[src/rtl/ram_bank_pkg.sv]
// Shared definitions for the ram_bank storage block: sweep FSM encoding and
// default geometry.
package ram_bank_pkg;

    typedef enum logic {
        RB_ST_CLEAR = 1'b0,
        RB_ST_IDLE  = 1'b1
    } rb_state_e;

    localparam int RB_WIDTH_DEF = 16;
    localparam int RB_DEPTH_DEF = 8;

endpackage : ram_bank_pkg

[src/rtl/ram_bank_clr_seq.sv]
// Clear-sweep sequencer for ram_bank: walks the sweep counter over every word
// after reset or on a clr request and raises busy while doing so.
module ram_bank_clr_seq
    import ram_bank_pkg::*;
#(
    parameter  int DEPTH  = RB_DEPTH_DEF,
    localparam int ADDR_W = $clog2(DEPTH)
) (
    input  logic              clk,
    input  logic              rst_n,
    input  logic              clr,
    output logic              busy,
    output logic              clr_we,
    output logic [ADDR_W-1:0] clr_addr
);

    localparam logic [ADDR_W-1:0] LAST_ADDR = ADDR_W'(DEPTH - 1);

    rb_state_e         state;
    rb_state_e         state_next;
    logic [ADDR_W-1:0] cnt;
    logic [ADDR_W-1:0] cnt_next;

    // NOTE: registered state uses non-blocking assignments so every flop samples pre-edge values.
    always_ff @(posedge clk or negedge rst_n) begin
        if (!rst_n) begin
            state <= RB_ST_CLEAR;
            cnt   <= '0;
        end else begin
            state <= state_next;
            cnt   <= cnt_next;
        end
    end

    // NOTE: defaults first so every path assigns every output; no latch can be inferred.
    always_comb begin
        state_next = state;
        cnt_next   = cnt;
        unique case (state)
            RB_ST_CLEAR: begin
                if (clr) begin
                    cnt_next = '0;
                end else if (cnt == LAST_ADDR) begin
                    state_next = RB_ST_IDLE;
                    cnt_next   = '0;
                end else begin
                    cnt_next = cnt + ADDR_W'(1);
                end
            end
            RB_ST_IDLE: begin
                if (clr) begin
                    state_next = RB_ST_CLEAR;
                    cnt_next   = '0;
                end
            end
            default: begin
                state_next = RB_ST_CLEAR;
                cnt_next   = '0;
            end
        endcase
    end

    always_comb begin
        busy     = (state == RB_ST_CLEAR);
        clr_we   = (state == RB_ST_CLEAR);
        clr_addr = cnt;
    end

endmodule : ram_bank_clr_seq

[src/rtl/ram_bank.sv]
// Parametrised storage bank: one synchronous write port, one registered read
// port, self-clearing sweep. Define READ_BYPASS_EN for same-address write-to-read forwarding.
module ram_bank
    import ram_bank_pkg::*;
#(
    parameter  int WIDTH  = RB_WIDTH_DEF,
    parameter  int DEPTH  = RB_DEPTH_DEF,
    localparam int ADDR_W = $clog2(DEPTH)
) (
    input  logic              clk,
    input  logic              rst_n,
    input  logic              clr,
    input  logic              load,
    input  logic [ADDR_W-1:0] addr_w,
    input  logic [WIDTH-1:0]  in,
    input  logic              rd_en,
    input  logic [ADDR_W-1:0] addr_r,
    output logic [WIDTH-1:0]  out,
    output logic              out_valid,
    output logic              busy
);

    // One extra bit so DEPTH itself is representable when DEPTH is a power of two.
    localparam logic [ADDR_W:0] DEPTH_X = (ADDR_W + 1)'(DEPTH);

    logic [WIDTH-1:0]  mem [DEPTH];

    logic              clr_we;
    logic [ADDR_W-1:0] clr_addr;
    logic              access_ok;
    logic              user_we;
    logic              rd_hit;
    logic              rd_in_range;
    logic              wr_en;
    logic [ADDR_W-1:0] wr_addr;
    logic [WIDTH-1:0]  wr_data;
    logic [WIDTH-1:0]  rd_data;

    ram_bank_clr_seq #(
        .DEPTH (DEPTH)
    ) u_clr_seq (
        .clk      (clk),
        .rst_n    (rst_n),
        .clr      (clr),
        .busy     (busy),
        .clr_we   (clr_we),
        .clr_addr (clr_addr)
    );

    // A clr edge taken from IDLE also blocks user traffic on that same edge.
    always_comb begin
        access_ok   = !busy && !clr;
        user_we     = access_ok && load && ({1'b0, addr_w} < DEPTH_X);
        rd_hit      = access_ok && rd_en;
        rd_in_range = ({1'b0, addr_r} < DEPTH_X);
    end

    // Sweep and user writes are mutually exclusive because user_we needs !busy.
    always_comb begin
        wr_en   = (clr_we && rst_n) || user_we;
        wr_addr = clr_we ? clr_addr : addr_w;
        wr_data = clr_we ? '0 : in;
    end

    // NOTE: the array has no reset; the clear sweep zeroes it so it maps onto plain RAM.
    always_ff @(posedge clk) begin
        if (wr_en) begin
            mem[wr_addr] <= wr_data;
        end
    end

    always_comb begin
        rd_data = '0;
        if (rd_in_range) begin
            rd_data = mem[addr_r];
        end
`ifdef READ_BYPASS_EN
        if (user_we && (addr_w == addr_r)) begin
            rd_data = in;
        end
`endif
    end

    always_ff @(posedge clk or negedge rst_n) begin
        if (!rst_n) begin
            out       <= '0;
            out_valid <= 1'b0;
        end else begin
            out_valid <= rd_hit;
            if (rd_hit) begin
                out <= rd_data;
            end
        end
    end

endmodule : ram_bank
[config.mk]
export PLATFORM = asap7
export DESIGN_NAME = ram_bank
export DESIGN_NICKNAME = d
export VERILOG_FILES = /design/src/rtl/ram_bank_pkg.sv /design/src/rtl/ram_bank_clr_seq.sv /design/src/rtl/ram_bank.sv
export SDC_FILE = /design/constraint.sdc
export NUM_CORES = 1
export LEC_CHECK = 0
export BUFFER_PORTS_ARGS = -buffer_cell BUFx4_ASAP7_75t_R
export CAP_MARGIN = 10
export CORE_MARGIN = 2
export CORE_UTILIZATION = 61
export CORNER = TC
export DETAILED_ROUTE_END_ITERATION = 10
export PLACE_DENSITY = 0.81
export SKIP_LAST_GASP = 1
export SLEW_MARGIN = 25
export SYNTH_ARGS = -nofsm -noshare
export SYNTH_HDL_FRONTEND = slang
export SYNTH_SLANG_ARGS = --single-unit
[constraint.sdc]
# times in ps, capacitances in fF
create_clock -name clk -period 315 [get_ports clk]
set_input_delay 47.25 -clock clk [delete_from_list [all_inputs] [get_ports clk]]
set_output_delay 47.25 -clock clk [all_outputs]
set_load 2 [all_outputs]
==> reports/results.txt, run 1 <==
status -> finished clean
placed instance area -> 118.2 um2
Setup crit end kind -> register
largest net degree at the start of global routing -> 59
setup TNS -> 0 ps
I/O pin count -> 45
Crit Path Max Fanout -> 32
Initial Util -> 0.6282
post-synthesis register bit count -> 149
routability cong. -> 0.5606
Vias/cell -> 8.111
total CTS buffers -> 17
Die Y -> 17.56 um
crit path capture -> mem[6][10]
clock-pin slew on the worst setup and hold paths -> 15 ps
Sink Count -> 149
final worst slack -> 11.16 ps
register area share after synthesis -> 0.4036
critical path data required time -> 385 ps
Syn Area/Cell -> 0.1419 um2
H-tree Lvls -> 4
Core Footprint -> 178.6 um2
CP arrival -> 374 ps
Antenna diodes -> 0
reg2reg setup slack -> 11 ps
final hold vios -> 0
Setup Skew -> 5.953 ps
DRT Pass-1 Iters -> 4
Routed WL -> 2.358 mm
WS Path Type -> reg2reg
count of cell types in the netlist -> 28
Mapped Area -> 112.2 um2
post-place setup slack -> 10.39 ps
leak pwr -> 0.1070 uW
root buf cell -> BUFx4
max_slew headroom -> 0.5816
CTS-repair resized insts -> 0
final layout net count -> 870
placed wire-length estimate -> 1.628 mm
commonest non-fill, non-tap cells in the layout -> NAND2x1, DFFHQNx1, OAI21x1, INVx1, AO21x1
HP Start -> in[13]
fin crit share -> 0.9646
final setup fails -> 0
worst slew pin tran -> 133.9 ps
HP Class -> in2reg
fraction of layout cells with a size suffix above 1 -> 0.2313
via count -> 7738
worst r2r src -> u_clr_seq.state
cell area after layout -> 125.4 um2
FMAX -> 3291 MHz
RSZ-0062 raised after global routing -> false
synth-to-layout area growth -> 11.73%
yosys warns -> 1
PortBufs -> 44
vias in the first global route -> 7148
die width -> 17.56 um
Bufs on Longest Clock Path -> 2
commonest non-fill, non-tap cell in the layout -> NAND2x1
CP Launch Point -> u_clr_seq.state
Residual DRC -> 0
antenna-violating nets left -> 0
GRT Total Usage -> 0.09351
R2R depth -> 6
FP Rows -> 49
Clk Latency, worst-skew pair -> 85 ps
gr ovfl total -> 0
Cells after Synth -> 791
fillcell total -> 836
fin. max-slew vios -> 0
DIE AREA -> 308.4 um2
pwr dens -> 13350 mW/mm2
worst flop-to-flop path endpoint -> mem[6][10]
peak supply drop -> 4.950 mV
Max Cap Viol -> 0
1st-iter DRT viols -> 295
Tmin final -> 303.8 ps
CTS tree -> done
first-pass GRT wire length -> 3.707 mm
CP startpoint kind -> register
Routed WL per cell -> 2.472 um
[synthesized netlist by cell type, drive strengths merged]
cell type,instances,area (um2)
XOR2,1,0.1604
INV,61,2.683
AO221,32,4.666
OA21,1,0.1021
DFFHQN,128,37.32
AOI21,35,4.082
TIEHI,1,0.04374
AO32,19,2.216
AND2,7,0.6124
OA31,17,3.718
NAND2,130,11.37
DFFASRHQN,21,7.961
OR2,1,0.08748
OAI21,65,7.582
BUF,74,5.876
AOI22,4,0.5832
OR3,8,0.6998
AND4,32,3.266
AO211,32,7.465
NAND3,1,0.1604
AO21,50,4.374
AO33,16,2.333
NOR2,21,1.837
OR4,1,0.1166
AND3,33,2.887
[area by class of cell]
class	instances	area [um2]	share of cell area
Multi-Input combinational cell	506	58.33	0.4653
Sequential cell	149	45.29	0.3612
Timing Repair Buffer	87	8.704	0.06943
Clock buffer	26	6.109	0.04873
Tap cell	98	2.858	0.02279
Inverter	61	2.697	0.02151
Tie cell	21	0.9185	0.007326
Clock inverter	6	0.4666	0.003721
[state kept, by name, indices dropped and copies added (netlist names)]
register	count
u_clr_seq.state	1
u_clr_seq.clr_addr	3
out_valid	1
mem	128
out	16
[layer usage]
metal | global-route usage | wire length [um] | up-vias
M1 | - | - | 2913
M2 | 0.2100 | 838 | 4244
M3 | 0.1998 | 1225 | 529
M4 | 0.02497 | 254 | 52
M5 | 0.01569 | 40 | 0
M6 | 0 | 0 | 0
M7 | 0 | 0 | -
[cell families (layout without fill, tap and decap cells)]
logic type      count (synthesis)  count (layout)  synth area share
buf+inv                       135             180           0.07627
compound gates                271             271            0.3308
other cells                     1              21         0.0003898
flops                         149             149            0.4036
xor+xnor                        1               1          0.001429
simple gates                  234             234            0.1875
[worst max-delay path, cell delays in order, from the launching register on]
cell and delay, ps:
DFFASRHQNx1 85, BUFx3 31, AND2x2 21, AO32x2 37, BUFx3 45, AND4x1 41, AO21x1 18
[power by group]
part / switching (uW) / internal (uW)
clock: 228 / 418
combinational: 131 / 124
sequential: 78.3 / 694
[worst min-delay path by stage]
stage / to / slack [ps] / cells after the start
3_5_place_dp: u_clr_seq.clr_addr[0] / 50 / 1
4_1_cts: mem[4][13] / 5 / 3
6_report: mem[4][13] / 6 / 3
3_3_place_gp: u_clr_seq.clr_addr[0] / 50 / 1
2_1_floorplan: out[0] / 26 / 0
5_1_grt: mem[4][13] / 1 / 3
[metrics by stage]
stage               hold slack (ps)    util  std cells  power [uW]
finish                        5.810  0.7020        954        1673
global route                  1.087  0.7020        954        1709
CTS                           5.262  0.7005        951        1672
detailed placement            49.69  0.6616        914        1041
global placement              49.60  0.6616        914        1033
floorplan                     26.09       -        811       979.9
[timing repair]
action / CTS / global route
setup buffers: 0 / 3
endpoints found under the hold margin: 14 / 0
setup endpoints to repair: 0 / 24
hold buffers: 5 / 0
Power figures use the tool's default switching activity.
==> run 2, diff against run 1 <==
--- a/config.mk
+++ b/config.mk
@@ -10,8 +10,9 @@
 export CORE_MARGIN = 2
 export CORE_UTILIZATION = 61
 export CORNER = TC
+export CTS_CLUSTER_DIAMETER = 30
 export DETAILED_ROUTE_END_ITERATION = 10
-export PLACE_DENSITY = 0.81
+export PLACE_DENSITY_LB_ADDON = 0.15
 export SKIP_LAST_GASP = 1
 export SLEW_MARGIN = 25
 export SYNTH_ARGS = -nofsm -noshare
==> reports/results.txt, run 2 (synthesis results as in run 1) <==
gr ovfl total -> 0 (unchanged)
Overall Power -> 1621 uW (-3.1%)
CP startpoint kind -> register
DIE AREA -> 308.4 um2 (unchanged)
area of the multi-input gates -> 58.33 um2 (unchanged)
final hold vios -> 0 (unchanged)
leak pwr -> 0.1047 uW (-2.1%)
via count -> 7628 (-1.4%)
final worst slack -> -2.150 ps (-13.31 ps)
antenna-violating nets left -> 0 (unchanged)
1st-iter DRT viols -> 257 (-13%)
Bufs on Longest Clock Path -> 2 (unchanged)
Flop pwr share -> 0.476 (+0.014)
DRT Pass-1 Iters -> 5 (+1)
pwr dens -> 13070 mW/mm2 (-2.1%)
total CTS buffers -> 17 (unchanged)
number of flip-flops in the largest register -> 128 (unchanged)
placed instance area -> 117.4 um2 (-0.64%)
FP Rows -> 49 (unchanged)
Core Footprint -> 178.6 um2 (unchanged)
clock share of power -> 0.368 (-0.018)
Comb pwr share -> 0.156 (+0.004)
I/O pin count -> 45 (unchanged)
sw frac -> 0.2679 (+0.006795)
root buf cell -> BUFx4
die width -> 17.56 um (unchanged)
placed wire-length estimate -> 1.636 mm (+0.46%)
Crit Path Max Fanout -> 50 (+56%)
fin crit share -> 1.007 (+0.04227)
critical path data required time -> 390 ps (+4 ps)
FF+latch area -> 45.29 um2 (unchanged)
clock-pin slew on the worst setup and hold paths -> 16 ps (about the same)
vias in the first global route -> 7008 (-2.0%)
synth-to-layout area growth -> 10.58%
PortBufs -> 44 (unchanged)
H-tree Lvls -> 4 (unchanged)
Setup Skew -> 5.710 ps (-0.2431 ps)
Die Y -> 17.56 um (unchanged)
Vias/cell -> 8.081 (-0.38%)
final setup fails -> 3 (+3)
CTS tree -> done
# placed instances -> 906 (-0.88%)
Setup crit end kind -> register
max_slew headroom -> 0.5759 (-0.005712)
commonest non-fill, non-tap cells in the layout -> NAND2x1, DFFHQNx1, OAI21x1, INVx1, AO21x1
final layout net count -> 860 (-1.1%)
fin. max-slew vios -> 0 (unchanged)
Top reg by flops -> mem
violated checks -> setup timing
HP Class -> in2reg
largest net degree at the start of global routing -> 51 (-14%)
Sink Count -> 149 (unchanged)
RSZ-0062 raised after global routing -> true
cell-internal power -> 1187 uW (-4.0%)
final hold slack -> 5.852 ps (+0.04182 ps)
commonest non-fill, non-tap cell in the layout -> NAND2x1
Tmin final -> 317.1 ps (+13.31 ps)
FMAX -> 3153 MHz (-4.2%)
worst slew pin tran -> 135.7 ps (+1.828 ps)
Cell Count, Final, Fillers Out -> 944 (-1.0%)
setup TNS -> -3.114 ps (-3.114 ps)
first-pass GRT wire length -> 3.636 mm (-1.9%)
Clk Latency, worst-skew pair -> 85 ps (about the same)
routability cong. -> 0.5628 (+0.39%)
fillcell total -> 842 (+0.72%)
status -> finished with violations
CP arrival -> 392 ps (+18 ps)
fraction of layout cells with a size suffix above 1 -> 0.2222 (-0.009086)
Max Cap Viol -> 0 (unchanged)
GRT Total Usage -> 0.09205 (-0.001460)
cell area after layout -> 124.1 um2 (-1.0%)
Routed WL per cell -> 2.503 um (+1.3%)
peak supply drop -> 5.583 mV (+13%)
WS Path Type -> reg2reg
Initial Util -> 0.6282 (unchanged)
Routed WL -> 2.363 mm (+0.21%)
Antenna diodes -> 0 (unchanged)
Sw Pwr -> 434.3 uW (-0.58%)
Residual DRC -> 0 (unchanged)
-- run 2: cell types whose count changed in the layout (fill, tap and decap cells not counted) --
cell | before | now
BUFx6f | 7 | 10
BUFx24 | 5 | 3
INVx4 | 0 | 3
INVx5 | 1 | 0
INVx6 | 0 | 1
INVx3 | 5 | 3
BUFx3 | 30 | 16
BUFx4f | 3 | 2
BUFx2 | 5 | 6
BUFx4 | 45 | 46
BUFx8 | 0 | 1
-- run 2: worst paths after layout --
path	start	endpoint	slack, ps	cells past startpoint
worst max-delay path	u_clr_seq.state	mem[3][11]	-2	6
worst min-delay path	in[1]	mem[4][1]	6	3
worst max register to register	u_clr_seq.state	mem[3][11]	-2	6
worst min register to register	mem[1][9]	mem[1][9]	52	1
max in group asynchronous	rst_n	out_valid	282	3
min in group asynchronous	rst_n	out[6]	9	3
-- run 2: cell type report --
| type | count | area share |
|---|---|---|
| flip-flops and latches | 149 | 0.3650 |
| well taps | 98 | 0.02303 |
| multi-input cells | 506 | 0.4702 |
| repair buffers | 77 | 0.06428 |
| clock inverters | 7 | 0.004818 |
| clock buffers | 25 | 0.04360 |
| tie cells | 21 | 0.007403 |
| inverters | 61 | 0.02174 |
-- run 2: worst max-delay path: stages, from the launching register on --
cell and delay, ps:
DFFASRHQNx1 68, BUFx6f 31, INVx2 13, BUFx4 55, NAND2x1 65, AO211x2 41
OAI21x1 11
-- run 2: timing repair --
| action | CTS | global route |
|---|---|---|
| setup buffers | 2 | 0 |
| endpoints found under the hold margin | 9 | 0 |
| setup endpoints to repair | 22 | 82 |
| hold buffers | 4 | 0 |
| pin swaps | 2 | 1 |
| gates resized for setup | 0 | 4 |
-- run 2: metal layers --
layer,share of wire,up-vias,global-route usage,wire (um)
M1,-,2893,-,-
M2,0.33,4170,0.1972,787
M6,0,0,0,0
M7,0,-,0,0
M4,0.11,39,0.02868,268
M3,0.54,526,0.2036,1267
M5,0.017,0,0.01279,39
-- run 2: per-stage QoR --
| stage | util | worst slack, ps |
|---|---|---|
| after global routing | 0.6947 | -3.189 |
| after floorplan | - | 24.62 |
| final | 0.6947 | -2.150 |
| after global placement | 0.6574 | 11.92 |
| after CTS | 0.6943 | 1.301 |
| after detailed placement | 0.6574 | 5.149 |
-- run 2: power by group through the flow --
stage          sequential (uW)  clock (uW)  combinational (uW)
2_1_floorplan              780           0                 200
3_3_place_gp               788           0                 246
3_5_place_dp               790           0                 250
4_1_cts                    773         597                 252
5_1_grt                    777         615                 264
6_report                   772         597                 252
==> run 3, diff against run 2 <==
--- a/config.mk
+++ b/config.mk
@@ -8,7 +8,7 @@
 export BUFFER_PORTS_ARGS = -buffer_cell BUFx4_ASAP7_75t_R
 export CAP_MARGIN = 10
 export CORE_MARGIN = 2
-export CORE_UTILIZATION = 61
+export CORE_UTILIZATION = 50
 export CORNER = TC
 export CTS_CLUSTER_DIAMETER = 30
 export DETAILED_ROUTE_END_ITERATION = 10
==> reports/results.txt, run 3 (synthesis results as in run 1) <==
Comb pwr share -> 0.153 (-0.003)
1st-iter DRT viols -> 253 (-1.6%)
vias in the first global route -> 6899 (-1.6%)
Clk Latency, worst-skew pair -> 84 ps (about the same)
gr ovfl total -> 0 (unchanged)
CP startpoint kind -> register
CP Launch Point -> u_clr_seq.state
commonest non-fill, non-tap cell in the layout -> NAND2x1
cell-internal power -> 1212 uW (+2.1%)
FP Rows -> 54 (+10%)
final worst slack -> 23.85 ps (+26.00 ps)
Initial Util -> 0.5164 (-0.1119)
antenna-violating nets left -> 0 (unchanged)
clock share of power -> 0.378 (+0.010)
I/O pin count -> 45 (unchanged)
Crit Path Max Fanout -> 50 (unchanged)
synth-to-layout area growth -> 11.47%
Finished Core Util -> 0.5756 (-0.1191)
fin. max-slew vios -> 0 (unchanged)
Routed WL -> 2.407 mm (+1.9%)
crit path capture -> mem[3][10]
Top reg by flops -> mem
FF+latch area -> 45.29 um2 (unchanged)
critical-path cell list -> BUFx3, INVx2, BUFx6f, NAND2x1, AO211x2, OAI21x1
status -> finished clean
HP Class -> in2reg
sw frac -> 0.2640 (-0.003909)
final hold vios -> 0 (unchanged)
CTS tree -> done
worst flop-to-flop path endpoint -> mem[3][10]
Max Cap Viol -> 0 (unchanged)
Core Footprint -> 217.3 um2 (+22%)
peak supply drop -> 6.631 mV (+19%)
Residual DRC -> 0 (unchanged)
final layout net count -> 864 (+0.47%)
placed wire-length estimate -> 1.662 mm (+1.6%)
CTS-repair resized insts -> 0 (unchanged)
via count -> 7629 (+0.013%)
critical path data required time -> 392 ps (+2 ps)
largest net degree at the start of global routing -> 51 (unchanged)
fraction of layout cells with a size suffix above 1 -> 0.2259 (+0.003660)
FMAX -> 3435 MHz (+8.9%)
post-place setup slack -> 33.56 ps (+28.41 ps)
Bufs on Longest Clock Path -> 2 (unchanged)
DRT Pass-1 Iters -> 5 (unchanged)
routability cong. -> 0.5709 (+1.4%)
reg2reg setup slack -> 24 ps (+26 ps)
fillcell total -> 1068 (+27%)
root buf cell -> BUFx4
leak pwr -> 0.1064 uW (+1.6%)
total CTS buffers -> 17 (unchanged)
Sink Count -> 149 (unchanged)
Sw Pwr -> 434.7 uW (about the same)
fin crit share -> 0.9243 (-0.08253)
pwr dens -> 13160 mW/mm2 (+0.75%)
H-tree Lvls -> 4 (unchanged)
Antenna diodes -> 0 (unchanged)
final setup fails -> 0 (-3)
setup TNS -> 0 ps (+3.114 ps)
area of the multi-input gates -> 58.33 um2 (unchanged)
clock-pin slew on the worst setup and hold paths -> 16 ps (about the same)
max_slew headroom -> 0.6079 (+0.03197)
worst r2r src -> u_clr_seq.state
RSZ-0062 raised after global routing -> false
DIE AREA -> 360.2 um2 (+17%)
slowest cell on the critical path -> NAND2x1
Hold Path Depth -> 3 (unchanged)
GRT Total Usage -> 0.07991 (-0.01214)
CP arrival -> 368 ps (-24 ps)
Setup Fix Bufs, Post-CTS -> 0 (-2)
CP max stage delay -> 62 ps (-5 ps)
Die Y -> 18.98 um (+8.1%)
commonest non-fill, non-tap cells in the layout -> NAND2x1, DFFHQNx1, OAI21x1, INVx1, AO21x1
worst slew pin tran -> 125.5 ps (-10.23 ps)
CTS Hold Buffers Added -> 4 (unchanged)
R2R depth -> 6 (unchanged)
number of flip-flops in the largest register -> 128 (unchanged)
Flop pwr share -> 0.469 (-0.007)
PortBufs -> 44 (unchanged)
die width -> 18.98 um (+8.1%)
Setup crit end kind -> register
first-pass GRT wire length -> 3.740 mm (+2.9%)
Tmin final -> 291.2 ps (-26.00 ps)
Vias/cell -> 7.963 (-1.4%)
Routed WL per cell -> 2.513 um (+0.37%)
Setup Skew -> 5.072 ps (-0.6376 ps)
WS Path Type -> reg2reg
## run 3: cell count changes in the layout (fill, tap and decap cells not counted), sizes merged
cell	delta
INV	-1
BUF	+5
## run 3: area by class of cell
cell class	instances	area share
Inverter	61	0.02156
Clock inverter	6	0.003963
Multi-Input combinational cell	506	0.4664
Sequential cell	149	0.3620
Clock buffer	26	0.04616
Tie cell	21	0.007344
Timing Repair Buffer	81	0.06737
Tap cell	108	0.02518
## run 3: how the worst min path moves through the flow
stage	from	end	slack (ps)
after floorplan	rst_n	out[0]	26
after global placement	mem[1][11]	mem[1][11]	53
after detailed placement	mem[1][11]	mem[1][11]	53
after CTS	in[7]	mem[4][7]	4
after global routing	in[9]	mem[4][9]	0.9
final	in[6]	mem[4][6]	6
## run 3: power by group through the flow
stage               sequential, uW  clock, uW  combinational, uW
floorplan                      780          0                200
global placement               789          0                247
detailed placement             791          0                251
CTS                            774        624                253
global route                   778        643                266
finish                         773        622                252
## run 3: stage by stage
stage          instance area [um2]  hold slack [ps]  instances  total power, uW
4_1_cts                      125.1            3.633        958             1651
6_report                     125.1            6.207        958             1647
3_5_place_dp                 118.5            52.88        922             1042
2_1_floorplan                113.1            26.09        811            979.9
5_1_grt                      125.1           0.9036        958             1687
3_3_place_gp                 118.5            52.61        922             1037
## run 3: critical path, delay by kind of cell, from the launching register on
| family | cells | cell delay [ps] |
|---|---|---|
| DFF | 1 | 60 |
| AOI/OAI and AO/OA | 2 | 52 |
| buffers and inverters | 3 | 85 |
| and+or+nand+nor | 1 | 62 |
## run 3: layer usage
layer	vias to the layer above	global-route usage	wire length (um)	share of wire
M1	2901	-	-	-
M2	4244	0.1867	926	0.38
M3	440	0.1632	1217	0.51
M4	44	0.02124	212	0.088
M5	0	0.01631	50	0.021
M6	0	0	0	0
M7	-	0	0	0
